### config.mk
export PLATFORM = ihp-sg13g2
export DESIGN_NAME = pipe_if_id_skid
export DESIGN_NICKNAME = d
export VERILOG_FILES = /design/src/rtl/pipe_if_id_skid.sv
export SDC_FILE = /design/constraint.sdc
export NUM_CORES = 1
export LEC_CHECK = 0
export ABC_AREA = 0
export BUFFER_PORTS_ARGS = -buffer_cell sg13g2_buf_2
export CORE_ASPECT_RATIO = 1.75
export CORE_MARGIN = 24
export CORE_UTILIZATION = 55
export DETAILED_ROUTE_END_ITERATION = 16
export PLACE_DENSITY = 0.79
export SLEW_MARGIN = 10
export SYNTH_ARGS = -nofsm -noshare
export SYNTH_HDL_FRONTEND = slang
export SYNTH_SLANG_ARGS = --single-unit
### constraint.sdc
create_clock -name clk -period 6.5 [get_ports clk]
set_clock_uncertainty 0.15 [all_clocks]
set_input_delay 0.975 -clock clk [delete_from_list [all_inputs] [get_ports clk]]
set_output_delay 0.975 -clock clk [all_outputs]
set_load 0.03 [all_outputs]
### src/rtl/pipe_if_id_skid.sv
// IF/ID pipeline register: valid/ready handshake, hazard stall, branch flush with
// NOP bubble, and an optional 2-entry skid buffer that registers fetch-side ready.
module pipe_if_id_skid #(
    parameter int                PC_W     = 32,
    parameter int                INST_W   = 32,
    parameter int                SKID     = 1,
    parameter logic [INST_W-1:0] NOP_INST = {INST_W{1'b0}}
) (
    input  logic              clk,
    input  logic              rst,
    input  logic              in_valid,
    output logic              in_ready,
    input  logic [PC_W-1:0]   in_npc,
    input  logic [INST_W-1:0] in_inst,
    output logic              out_valid,
    input  logic              out_ready,
    input  logic              stall,
    input  logic              flush,
    output logic [PC_W-1:0]   out_npc,
    output logic [INST_W-1:0] out_inst,
    output logic [1:0]        occupancy
);

    logic              main_valid_r, main_valid_s;
    logic [PC_W-1:0]   main_npc_r,   main_npc_s;
    logic [INST_W-1:0] main_inst_r,  main_inst_s;
    logic              skid_valid_r, skid_valid_s;
    logic [PC_W-1:0]   skid_npc_r,   skid_npc_s;
    logic [INST_W-1:0] skid_inst_r,  skid_inst_s;
    logic              in_ready_r,   in_ready_s;
    logic [1:0]        occupancy_r,  occupancy_s;
    logic              ordy_s;
    logic              accept_s;
    logic              consume_s;

    assign ordy_s    = out_ready & ~stall;
    assign in_ready  = (SKID != 0) ? in_ready_r : (~main_valid_r | ordy_s);
    assign accept_s  = in_valid & in_ready;
    assign consume_s = main_valid_r & ordy_s;

    assign out_valid = main_valid_r;
    assign out_npc   = main_npc_r;
    assign out_inst  = main_inst_r;
    assign occupancy = occupancy_r;

    // Next-state for the main/skid entries; an emptied main slot always reads as a NOP bubble.
    always_comb begin
        main_valid_s = main_valid_r;
        main_npc_s   = main_npc_r;
        main_inst_s  = main_inst_r;
        skid_valid_s = skid_valid_r;
        skid_npc_s   = skid_npc_r;
        skid_inst_s  = skid_inst_r;
        if (flush) begin
            main_valid_s = 1'b0;
            main_npc_s   = {PC_W{1'b0}};
            main_inst_s  = NOP_INST;
            skid_valid_s = 1'b0;
            skid_npc_s   = {PC_W{1'b0}};
            skid_inst_s  = {INST_W{1'b0}};
        end else if (SKID != 0) begin
            if (skid_valid_r) begin
                // in_ready is low here, so no accept can land in the same cycle
                if (consume_s) begin
                    main_npc_s   = skid_npc_r;
                    main_inst_s  = skid_inst_r;
                    skid_valid_s = 1'b0;
                    skid_npc_s   = {PC_W{1'b0}};
                    skid_inst_s  = {INST_W{1'b0}};
                end else begin
                    skid_valid_s = skid_valid_r;
                end
            end else if (main_valid_r) begin
                case ({accept_s, consume_s})
                    2'b11: begin
                        main_npc_s  = in_npc;
                        main_inst_s = in_inst;
                    end
                    2'b10: begin
                        skid_valid_s = 1'b1;
                        skid_npc_s   = in_npc;
                        skid_inst_s  = in_inst;
                    end
                    2'b01: begin
                        main_valid_s = 1'b0;
                        main_npc_s   = {PC_W{1'b0}};
                        main_inst_s  = NOP_INST;
                    end
                    default: begin
                        main_valid_s = main_valid_r;
                    end
                endcase
            end else if (accept_s) begin
                main_valid_s = 1'b1;
                main_npc_s   = in_npc;
                main_inst_s  = in_inst;
            end else begin
                main_valid_s = main_valid_r;
            end
        end else begin
            if (accept_s) begin
                main_valid_s = 1'b1;
                main_npc_s   = in_npc;
                main_inst_s  = in_inst;
            end else if (consume_s) begin
                main_valid_s = 1'b0;
                main_npc_s   = {PC_W{1'b0}};
                main_inst_s  = NOP_INST;
            end else begin
                main_valid_s = main_valid_r;
            end
        end
        in_ready_s  = ~skid_valid_s;
        occupancy_s = {1'b0, main_valid_s} + {1'b0, skid_valid_s};
    end

    // State registers with asynchronous reset to the empty, ready state.
    always_ff @(posedge clk or posedge rst) begin
        if (rst) begin
            main_valid_r <= 1'b0;
            main_npc_r   <= {PC_W{1'b0}};
            main_inst_r  <= NOP_INST;
            skid_valid_r <= 1'b0;
            skid_npc_r   <= {PC_W{1'b0}};
            skid_inst_r  <= {INST_W{1'b0}};
            in_ready_r   <= 1'b1;
            occupancy_r  <= 2'd0;
        end else begin
            main_valid_r <= main_valid_s;
            main_npc_r   <= main_npc_s;
            main_inst_r  <= main_inst_s;
            skid_valid_r <= skid_valid_s;
            skid_npc_r   <= skid_npc_s;
            skid_inst_r  <= skid_inst_s;
            in_ready_r   <= in_ready_s;
            occupancy_r  <= occupancy_s;
        end
    end

endmodule
==> results of run 1 <==
==> per-layer routing <==
layer	wire length, um	global-route usage (%)	vias to the layer above	part of all wire [%]
Metal1	-	-	2525	-
Metal2	12850	21.61	2181	56
Metal3	9668	12.11	110	42
Metal4	523	0	0	2.3
Metal5	0	0	-	0
==> flip-flops by register name, indices dropped and copies added (netlist names) <==
| name | count |
|---|---|
| skid_inst_r | 32 |
| occupancy | 2 |
| skid_valid_r | 1 |
| in_ready | 1 |
| out_npc | 32 |
| skid_npc_r | 32 |
| out_inst | 32 |
| out_valid | 1 |
==> synth_stat cells <==
cell type	count
sg13g2_xnor2_1	1
sg13g2_buf_1	5
sg13g2_buf_2	4
sg13g2_mux2_1	124
sg13g2_nor3_2	2
sg13g2_nand2_1	128
sg13g2_a21oi_1	3
sg13g2_buf_8	8
sg13g2_nor2_1	3
sg13g2_dfrbpq_1	133
sg13g2_nor2b_1	2
sg13g2_mux2_2	4
sg13g2_o21ai_1	66
sg13g2_nor3_1	2
sg13g2_and2_1	65
sg13g2_inv_1	4
sg13g2_nand2_2	2
sg13g2_nor2_2	1
sg13g2_nand2b_2	1
sg13g2_and3_1	1
sg13g2_buf_16	6
sg13g2_buf_4	21
sg13g2_nor2b_2	1
==> power groups by stage <==
stage	registers (mW)	clock network, mW	logic [mW]
floorplan	1.31	0	0.158
global placement	1.26	0	0.264
detailed placement	1.26	0	0.270
CTS	1.26	1.04	0.273
global route	1.26	1.08	0.291
finish	1.26	1.03	0.269
==> final cells by class <==
class | count | area, sq um | share of cell area (%)
Clock buffer | 49 | 1504 | 10.36
Sequential cell | 133 | 6516 | 44.86
Clock inverter | 5 | 27.22 | 0.1874
Timing Repair Buffer | 214 | 1802 | 12.41
Inverter | 4 | 21.77 | 0.1499
Multi-Input combinational cell | 406 | 4652 | 32.03
==> through the flow <==
stage          std cells  cell area (sq um)
2_1_floorplan        587              12030
3_3_place_gp         757              12990
3_5_place_dp         757              12990
4_1_cts              811              14520
5_1_grt              811              14520
6_report             811              14520
==> cell families (layout without fill, tap and decap cells) <==
family	after synthesis	in the layout	synth area share, %
AOI/OAI and AO/OA	69	69	5.204
xor gates and xnor gates	1	1	0.1207
buffers and inverters	48	272	7.150
DFF	133	133	54.17
muxes	128	128	19.37
and+or+nand+nor	208	208	13.98
==> worst max path at each step <==
stage,from,end,cells after the start
final,in_valid,skid_inst_r[16]$_DFFE_PP0P_,9
after global routing,in_valid,skid_inst_r[18]$_DFFE_PP0P_,9
after CTS,in_valid,skid_inst_r[16]$_DFFE_PP0P_,9
after detailed placement,in_valid,skid_inst_r[16]$_DFFE_PP0P_,9
after global placement,in_valid,skid_inst_r[20]$_DFFE_PP0P_,9
after floorplan,rst,in_ready$_DFF_PP1_,1
==> results.md, run 1 <==
- The synthesized net count is about 660.
- The floorplan step defined a die boundary enclosing 38,930 sq um.
- Data arrives at the worst endpoint at approximately 2.8 ns.
- The post-route core utilization is just under 70%.
- On the final layout, the worst hold slack is approximately 0.16 ns.
- The initial core utilization is 56.03%.
- The number of distinct library cells after synthesis is 23.
- The worst setup path is launched from an input port.
- The critical path class is in -> reg.
- In this run the core area contains approximately 50 standard-cell rows.
- The number of top-level design ports is ~140.
- The number of global-route vias before repair is between 5,000 and 6,000.
- The later-pin clock latency in the skew report is 0.36 ns.
- The number of clock sinks is 133.
- The placeable core area is 21,470 sq um.
- Static timing analysis puts the maximum clock frequency at between 300 and 400 MHz.
- The power share of the sequential group is between 40% and 50%.
- The number of buffers inserted by port buffering is roughly 140.
- For this run the aggregate overflow at the end of global routing stands at 0.
- The number of antenna repair diodes is 0.
- The root buffer cell chosen for the clock tree is sg13g2_buf_8.
- The number of levels the H-tree was split into is 5.
- Setup repair after global routing left no endpoint under its margin.
- The synthesized design devotes to its leading area cell type roughly 54% of total area.
- The max-fanout violation count came to 1.
- The kind of capture point of the worst setup path is a flop.
- After synthesis, flip-flops and latches occupy 54.17% of the total area.
- The largest net degree at the start of global routing is 17.
- Walking the worst path, the cells encountered are buf_2 -> nor2b_2 -> nand2_2 -> o21ai_1 -> buf_1 -> buf_1 -> buf_1 -> buf_1 -> mux2_1.
- The kind of path behind the tightest hold check is reg -> reg.
- Net switching is between 10% and 20% of the power.
- The worst hold path terminates at out_npc[20]$_DFFE_PP0P_.
- The cell area after synthesis is 12,030 sq um.
- The largest individual stage delay along the critical path comes from the cell sg13g2_o21ai_1.
- In this run the power spent charging and discharging nets is between 400 and 500 uW.
- The analysis attributes to cell leakage a power of ~560 nW.
- The number of design rule violations left after detail routing is 0.
- Ranked by total cell area, the synthesized netlist is headed by sg13g2_dfrbpq_1 54%, sg13g2_mux2_1 19%, sg13g2_nand2_1 7.7%, sg13g2_o21ai_1 5.0%, sg13g2_and2_1 4.9%.
- Across the placement rows, the number of tap cells is 0.
- The number of cells on the worst hold path is 1.
- The cell taking the most area after synthesis is sg13g2_dfrbpq_1.
- The post-route netlist has between 20 and 25% of its cells at a drive strength greater than 1.
- The worst hold path begins at out_npc[20]$_DFFE_PP0P_.
- OpenSTA, run right after detailed placement, puts the worst setup slack at between 3 and 4 ns.
- The routed via count divided by cell count is 5.938.
- The final wirelength is 23,040 um.
- The first global-routing pass estimated approximately 36,000 um of wire.
- The library cell used most frequently in the layout, excluding fill and tap cells, is sg13g2_buf_2.
- The post-cts hold buffer count is 0.
- The internal portion of the total power is between 2 and 2.5 mW.
- The detailed router's first-iteration violation count is between 200 and 300.
- The endpoint identified for the worst register-to-register timing path is skid_inst_r[16]$_DFFE_PP0P_.
- The synthesis warning total is 1.
- The final setup slack of the worst path is 3.812 ns.
- After clock tree synthesis, the repair step resized 0 gates.
- The launch point of the worst reg-to-reg path is in_ready$_DFF_PP1_.
- The part of the power in the clock network is about two fifths.
- The maximum ir drop on the vdd rail is about 2.8 mV.
- Along the worst path, the maximum fanout reaches 8.
- Total power for the finished layout comes to between 2 and 3 mW.
- The average cell area after synthesis is 20.49 sq um.
- Counting the fill cells in the layout gives about 940.
- Across the run, the number of max-cap violations was 0.
- Global routing consumed, over all layers together, 8.138% of the routing resources.
- The worst reg2reg path depth is 8.
- In this run the power density over the cells is around 180 nW/um^2.
- The slew of the pin with the lowest slew margin is about 0.41 ns.
- The remaining max-slew budget at the tightest pin is a little over four fifths.
- The initial antenna violation count is 0.
- The number of buffers and inverters on the critical path is 5.
- The number of clock buffers added by TritonCTS is 49.
- Setup slack on the worst reg-to-reg path comes out at about 4.3 ns.
- The synthesized instance count is around 590.
- After legalization and detailed placement, the total HPWL measured approximately 18,000 um.
- The buffer count from post-CTS setup fixing is 0.
- The maximum single-stage delay on the critical path is 0.34 ns.
- After synthesis the netlist holds a flip-flop and latch count of 133.
- The area growth from synthesis to layout is 20.74%.
- The count of nets left with antenna violations after detail routing is 0.
- The final count of negative-setup-slack endpoints is 0.
- From bottom edge to top edge, the die measures 243.6 um.
- The shortest clock period the worst path allows after layout is 2.688 ns.
- The portion of the clock cycle consumed by the worst path in the final layout is between 40 and 50%.
- The detailed-routing iteration count for the pre-antenna-repair pass is 4.
- The data required time of the worst path is approximately 6.6 ns.
- The clock-pin transition on the worst setup and hold timing paths is about 0.020 ns.
- The clock passes through at most 3 buffers.
- The run finished, with violations left.
- Adding up every negative setup slack in the final design gives 0 ns.
- By instance count, the cell type seen most on the critical path is sg13g2_buf_1.
- The number of max-slew violations in the final report came to 0.
- Measured along the x axis, the die boundary spans around 160 um.
- The total number of vias is approximately 4,800.
- The count of nets after finishing is 878.
- At the end of routability-driven placement, the weighted congestion stood at 0.5584.
- The power share of the combinational group is about a tenth.
- The checks that failed: fanout limit.
- The library cells used most frequently in the layout, excluding fill and tap cells, are 137 x sg13g2_buf_2, 133 x sg13g2_dfrbpq_1, 128 x sg13g2_nand2_1, 124 x sg13g2_mux2_1, 77 x sg13g2_buf_1.
- The kind of cell with the highest combined delay along the critical path is buffers and inverters.
- The number of hold violations in the final report is 0.
- The CTS tree is built.
- After detailed routing, the average wire length per cell comes to around 28 um.
(Power assumes the default switching activity.)
==> run 2, diff against run 1 <==
--- a/config.mk
+++ b/config.mk
@@ -5,13 +5,13 @@
 export SDC_FILE = /design/constraint.sdc
 export NUM_CORES = 1
 export LEC_CHECK = 0
-export ABC_AREA = 0
+export ABC_AREA = 1
 export BUFFER_PORTS_ARGS = -buffer_cell sg13g2_buf_2
 export CORE_ASPECT_RATIO = 1.75
 export CORE_MARGIN = 24
 export CORE_UTILIZATION = 55
 export DETAILED_ROUTE_END_ITERATION = 16
-export PLACE_DENSITY = 0.79
+export PLACE_DENSITY = 0.78
 export SLEW_MARGIN = 10
 export SYNTH_ARGS = -nofsm -noshare
 export SYNTH_HDL_FRONTEND = slang
==> constraint.sdc (replaced) <==
create_clock -name clk -period 2.78 [get_ports clk]
set_clock_uncertainty 0.15 [all_clocks]
set_input_delay 0.417 -clock clk [delete_from_list [all_inputs] [get_ports clk]]
set_output_delay 0.417 -clock clk [all_outputs]
set_load 0.03 [all_outputs]
==> results.md, run 2 <==
- The wire length per cell after detailed routing is about 23 um.
- Wire segments on Metal4 add up to ~920 um in the final route.
- The total number of vias is between 6,000 and 7,000.
- Synthesis produced a netlist whose cell count is roughly 870.
- For the worst setup path, the data arrival time is about 1.9 ns.
- The flow ran to the end, but the final reports show violations.
- In the final design database the tool counted 1,177 nets.
- The worst-case IR drop observed on VDD is 11.30 mV.
- The shortest clock period the worst path allows after layout is ~1.8 ns.
- Global routing consumed, over all layers together, under 10% of the routing resources.
- The number of buffers created by CTS is between 40 and 50.
- Synthesis produced a netlist with a net count of about 940.
- Once layout is done, the placed cells without fillers occupy 15,380 sq um.
- The number of max-slew violations in the final report is 0.
- The library cell used most frequently in the layout, excluding fill and tap cells, is sg13g2_nand2_1.
- Post-CTS repair changed the size of 0 cells.
- The slew of the pin with the lowest slew margin is approximately 0.37 ns.
- The die extent in x is roughly 160 um.
- The remaining max-slew budget at the tightest pin is a little under nine tenths.
- In the synthesized netlist the dominant register cell turns out to be sg13g2_dfrbpq_1.
- The number of tap cells added at floorplan is 0.
- For this run, the slowest stage of the critical path takes about 0.24 ns.
- The sequential area share after synthesis is around half.
- The buffer count from post-CTS setup fixing is 0.
- At the worst endpoint, the required time is about 2.9 ns.
- The register-to-register setup slack is 0.95 ns.
- The initial antenna violation count is 0.
- The number of hold violations in the final report was 0.
- The critical path class is reg -> reg.
- Setup repair after global routing left no endpoint under its margin.
- The clock passes through at most 3 buffers.
- Once layout is complete, the utilization of the core stands at between 60% and 70%.
- Clock tree synthesis selected as its root buffer the cell sg13g2_buf_8.
- The number of clock sinks is about 130.
- Yosys instantiated no cell more often than sg13g2_nand2_1.
- The worst setup path is launched from a flop.
- The first global-routing pass estimated a little over 40,000 um of wire.
- Setup violations remaining at the end of the flow were counted as 0.
- The total die area is between 40,000 and 50,000 sq um.
- The detail route stage leaves a number of antenna-violating nets equal to 0.
- The global-route congestion overflow total is 0.
- The worst path uses about two thirds of the clock period.
- The CTS tree is built.
- After clock tree synthesis, the clock-pin slew on the worst setup and hold paths is about 0.030 ns.
- The overall die height is 249.0 um.
- The tightest min-delay check is of the reg -> reg type.
- The final-layout setup total negative slack is 0 ns.
- The routed via count divided by cell count is between 5 and 6.
- The post-route netlist has between 10% and 20% of its cells at a drive strength greater than 1.
- The analysis attributes to cell leakage a power of roughly 540 nW.
- The number of levels the H-tree was split into is 5.
- The routed design uses roughly 11,000 um of Metal3 wire.
- The later-pin clock latency in the skew report is between 0.3 and 0.4 ns.
- The largest net degree at the start of global routing is 17.
- sg13g2_dfrbpq_1 takes more of the synthesized area than any other cell.
- The kind of capture point of the worst setup path is a flop.
- The number of buffers inserted by port buffering is around 140.
- The placer congestion estimate is ~0.54.
- The floorplan has 52 rows.
- Of all nets on the critical path, the largest fanout is 8.
- The cell area after synthesis is approximately 13,000 sq um.
- ~140 I/O pins were placed.
- The checks that failed: fanout limit.
- By area the synthesized netlist is led by sg13g2_dfrbpq_1 51%, sg13g2_nand2_1 30%, sg13g2_nand4_1 5.5%, sg13g2_nor2b_1 4.6%, sg13g2_buf_8 2.6%.
- In the layout the commonest cells are 521 x sg13g2_nand2_1, 140 x sg13g2_buf_2, 133 x sg13g2_dfrbpq_1, 106 x sg13g2_buf_1, 65 x sg13g2_nor2b_1.
- The final wirelength is about 26,000 um.
- For this run, the top clock speed supported by timing is between 500 and 600 MHz.
- The area fraction of the dominant cell type after synthesis is slightly above 50%.
- The slowest library cell on the worst path is sg13g2_dfrbpq_1.
- The number of antenna diodes in the final layout is 0.
- The total power density per cell area is 406.9 nW/um^2.
- For this run, design rule violations remaining after detail routing come to 0.
- Traced cell by cell, the critical path runs through nand3_1 -> nand2_2 -> buf_1 -> nand2_2 -> nor2_2 -> buf_2 -> buf_2 -> buf_1 -> nand2_1 -> nand2_1.
- The number of global-route vias before repair is roughly 6,400.
- By count the netlist is led by 521 x sg13g2_nand2_1, 133 x sg13g2_dfrbpq_1, 65 x sg13g2_nor2b_1.
- The cell area after placement is between 10,000 and 15,000 sq um.
- The flip-flop and latch count after synthesis is between 100 and 150.
- For this run, the number of Yosys warnings is 1.
- The detailed router's first-iteration violation count is 417.
- Relative to the synthesized area, the layout overhead comes to 21.16%.
- In this run, post-CTS hold repair placed 0 buffers.
- The detailed-routing iteration count for the pre-antenna-repair pass is 5.
- The half-perimeter wire length of the detailed placement result is about 20,000 um.
- The initial utilization of the core area, before any placement, comes to 56.31%.
- The max-fanout violation count was 1.
- In this run the standard cell core region covers roughly 23,000 sq um.
- Across the run, the number of max-cap violations was 0.
- After detailed routing, the wire length on Metal2 is 13,650 um.
- After synthesis, the mean cell area works out to 14.56 sq um.
- Synthesis instantiated 18 different standard cells from the library.
run 2: changes by cell type after synthesis, sizes merged, moves of 5 or more:
| cell | change |
|---|---|
| nor2b | +62 |
| o21ai | -65 |
| and2 | -65 |
| mux2 | -128 |
| inv | +5 |
| buf | +18 |
| nand4 | +64 |
| nand2 | +394 |
run 2: report_power, final:
group	internal, mW	total, mW	switching (mW)
Clock	1.71	2.39	0.686
Sequential	2.98	3.08	0.0953
Combinational	0.274	0.787	0.513
run 2: area by class of cell:
cell class | instances | area [sq um]
flip-flops and latches | 133 | 6516
fillers | 1166 | 7165
multi-input cells | 668 | 5240
clock inverters | 5 | 27.22
inverters | 9 | 58.06
repair buffers | 246 | 2039
clock buffers | 49 | 1504
run 2: worst paths after layout:
kind,from,endpoint,cells past startpoint
max,out_valid$_DFF_PP0_,out_inst[17]$_DFFE_PP0P_,10
min,out_inst[21]$_DFFE_PP0P_,out_inst[21]$_DFFE_PP0P_,2
max reg2reg,out_valid$_DFF_PP0_,out_inst[17]$_DFFE_PP0P_,10
min reg2reg,out_inst[21]$_DFFE_PP0P_,out_inst[21]$_DFFE_PP0P_,2
max in group asynchronous,rst,skid_npc_r[17]$_DFFE_PP0P_,5
min in group asynchronous,rst,out_inst[0]$_DFFE_PP0P_,2
run 2: critical path: cells and delay by family, from the launching register on:
family / cells / cell delay, ns
buffers and inverters: 4 / 0.67
DFF: 1 / 0.24
and+or+nand+nor: 6 / 0.66
run 2: kinds of logic (layout without fill, tap and decap cells):
logic type	after synthesis	count (layout)	share of synthesized area, %
simple gates	666	666	41.13
flops	133	133	51.31
buf+inv	71	309	7.416
compound gates	2	2	0.1429
run 2: routing by layer:
layer	share of wire, %	global-route usage, %	vias up
Metal3	44	13.35	174
Metal1	-	-	3322
Metal5	0.070	0	-
Metal4	3.5	0	2
Metal2	53	22.84	2784
run 2: stage by stage:
stage	total power [mW]	hold WS (ns)	instances	worst slack (ns)
final	6.260	0.1371	1110	0.9504
after global routing	6.496	0.1095	1110	0.7588
after CTS	6.298	0.1197	1110	0.9417
after detailed placement	3.893	0.1330	1056	0.7122
after global placement	3.877	0.1309	1056	0.7580
after floorplan	3.651	0.1211	872	0.8427
==> run 3, diff against run 2 <==
==> constraint.sdc (replaced) <==
create_clock -name clk -period 1.7 [get_ports clk]
set_clock_uncertainty 0.15 [all_clocks]
set_input_delay 0.255 -clock clk [delete_from_list [all_inputs] [get_ports clk]]
set_output_delay 0.255 -clock clk [all_outputs]
set_load 0.03 [all_outputs]
==> results.md, run 3 (synthesis gave the netlist of run 2 again) <==
- The worst endpoint data arrival time is roughly 1.7 ns.
- The number of buffers created by CTS is 49.
- The largest net degree at the start of global routing is 17.
- STA classifies the critical path startpoint as an input port.
- The count of nets after finishing is between 1,000 and 1,500.
- The worst setup slack after placement is between 0.1 and 0.15 ns.
- The final layout contains routed wiring with a total length of ~28,000 um.
- Setup violations remaining at the end of the flow were counted as 0.
- After legalization and detailed placement, the total HPWL measured about 20,000 um.
- The final critical path takes up ~94% of the cycle.
- The cell type group with the largest total delay on the critical path is buffers and inverters.
- The total power consumption of the routed design is around 10 mW.
- The launch point of the worst reg-to-reg path is out_valid$_DFF_PP0_.
- CTS saw between 100 and 150 sinks.
- The die is between 200 and 250 um tall.
- The start point of the worst hold path is in_inst[13].
- The total power density per cell area is roughly 640 nW/um^2.
- During tapcell insertion the tool placed 0 well taps.
- The post-route core utilization is a little under three quarters.
- The number of design rule violations left after detail routing is 0.
- Among all stages on the critical path, the largest delay is contributed by sg13g2_dlygate4sd3_1.
- The worst setup path is captured at a flop.
- At the worst endpoint, the required time is 1.79 ns.
- The critical path class is in -> reg.
- The die extent in x is 162.9 um.
- In the final layout, the share of cells above drive strength 1 is 18.83%.
- The number of max-slew violations in the final report is 0.
- The routed via count divided by cell count is roughly 5.7.
- The relative area change from synthesis to final layout is 27.15%.
- The detailed-routing iteration count for the pre-antenna-repair pass is 5.
- The maximum single-stage delay on the critical path is approximately 0.36 ns.
- The clock passes through at most 3 buffers.
- The number of buffers and inverters on the critical path is 4.
- The total leakage power is 515.6 nW.
- The filler cells instantiated in the layout total between 1,000 and 1,500.
- The detail route stage leaves a number of antenna-violating nets equal to 0.
- The total die area is around 41,000 sq um.
- The number of global-route vias before repair was a little under 7,000.
- The total of max-cap violations is 0.
- The flow ran to the end, but the final reports show violations.
- Routability-driven placement finished with a final weighted congestion of 0.5419.
- Summed over all layers, the global routing overflow is 0.
- Buffers placed on the I/O ports in this run total ~140.
- In this run the number of H-tree levels came out at 5.
- At the later pin of the worst-skew pair, clock insertion delay measures between 0.3 and 0.4 ns.
- Final hold analysis gives a worst-case slack of about 0.012 ns.
- The final setup slack of the worst path is between 0.09 and 0.1 ns.
- The final reports fail on fanout limit.
- In this run the standard cell core region covers 22,550 sq um.
- For the pin with the worst max-slew slack, the measured transition is roughly 0.24 ns.
- In this run the post-CTS setup repair buffer count came out at 0.
- The maximum achievable frequency is 622.5 MHz.
- The wire length per cell after detailed routing is about 24 um.
- The total number of vias is 6,582.
- During I/O placement, the number of pins put on the boundary was about 140.
- Leaving out fill and tap cells, the most frequent cells in the layout are 521 x sg13g2_nand2_1, 152 x sg13g2_buf_2, 133 x sg13g2_dfrbpq_1, 102 x sg13g2_buf_1, 65 x sg13g2_nor2b_1.
- The initial antenna violation count is 0.
- TritonCTS built the clock tree.
- The most frequent standard cell in the layout excluding fill and tap cells is sg13g2_nand2_1.
- Subtracting the final worst setup slack from the clock period gives ~1.6 ns.
- The detailed router's first-iteration violation count is 390.
- The repair_antennas step left the layout with diodes totalling 0.
- The clock-pin transition on the worst setup and hold timing paths is roughly 0.020 ns.
- The highest fanout seen on the critical path is 8.
- Setup repair after global routing left no endpoint under its margin.
- The max-fanout violation count is 1.
- The number of hold violations in the final report was 0.
- The final-layout setup total negative slack is 0 ns.
- Headroom to the max-slew limit came out at between 90% and 100%.
- The clock root buffer master is sg13g2_buf_8.
- In this run the core area contains between 50 and 60 standard-cell rows.
- Tracing the worst setup path back leads to its startpoint at flush.
- The first-pass GRT wire length is between 40,000 and 50,000 um.
- The min-delay analysis places its worst path in the category in -> reg.
- Global routing used about a tenth of the available tracks.
- The initial utilization of the core area, before any placement, comes to around 56%.
- The critical path goes through dlygate4sd3_1 -> buf_2 -> nor2_2 -> nand2_2 -> nand3_1 -> buf_1 -> buf_1 -> nand2_1 -> nand2_1.
- Across the VDD grid, the largest voltage drop is between 20 and 30 mV.
[run 3: cell count changes in the layout (fill, tap and decap cells not counted), sizes merged]
cell         delta
buf            +15
dlygate4sd3    +33
[run 3: worst paths after layout]
kind / to / slack [ns] / cells past startpoint
max: skid_inst_r[26]$_DFFE_PP0P_ / 0.09 / 9
min: skid_inst_r[13]$_DFFE_PP0P_ / 0.01 / 4
max in group asynchronous: out_inst[1]$_DFFE_PP0P_ / 0.33 / 7
min reg2reg: out_inst[24]$_DFFE_PP0P_ / 0.14 / 2
max reg2reg: skid_npc_r[23]$_DFFE_PP0P_ / 0.15 / 7
min in group asynchronous: skid_npc_r[0]$_DFFE_PP0P_ / 0.37 / 3
[run 3: timing repair]
action	CTS	global route
hold endpoints to repair	34	0
endpoints found under the setup margin	0	7
resized for setup	0	1
hold buffers	33	0
[run 3: worst reg2reg max path, stage delays in order, from the launching register on]
cell,delay (ns)
sg13g2_dfrbpq_1,0.25
sg13g2_nand3_1,0.15
sg13g2_nand2_2,0.11
sg13g2_buf_1,0.15
sg13g2_buf_2,0.15
sg13g2_buf_1,0.20
sg13g2_nand4_1,0.20
sg13g2_nand2_1,0.07
[run 3: metrics by stage]
step,cells,area (sq um)
final,1158,16140
after global routing,1158,16140
after CTS,1158,16140
after detailed placement,1071,14070
after global placement,1070,14070
after floorplan,872,12700
[run 3: area by class of cell]
class                           instances  area [sq um]  share of cell area [%]
Clock buffer                           49          1504                   9.317
Clock inverter                          5         27.22                  0.1686
Inverter                                9         61.69                  0.3821
Multi-Input combinational cell        668          5240                   32.46
Sequential cell                       133          6516                   40.36
Timing Repair Buffer                  294          2796                   17.32
[run 3: metal layers]
metal	track usage [%]	part of all wire [%]	vias up	routed length, um
Metal5	0	0	-	0
Metal4	0.2106	4.3	0	1193
Metal3	13.66	42	200	11510
Metal2	25.19	54	2971	14960
Metal1	-	-	3411	-
[run 3: power by group]
group	internal [mW]	switching, mW
clock	2.79	1.15
sequential	4.88	0.164
combinational	0.526	0.869
total	8.20	2.18
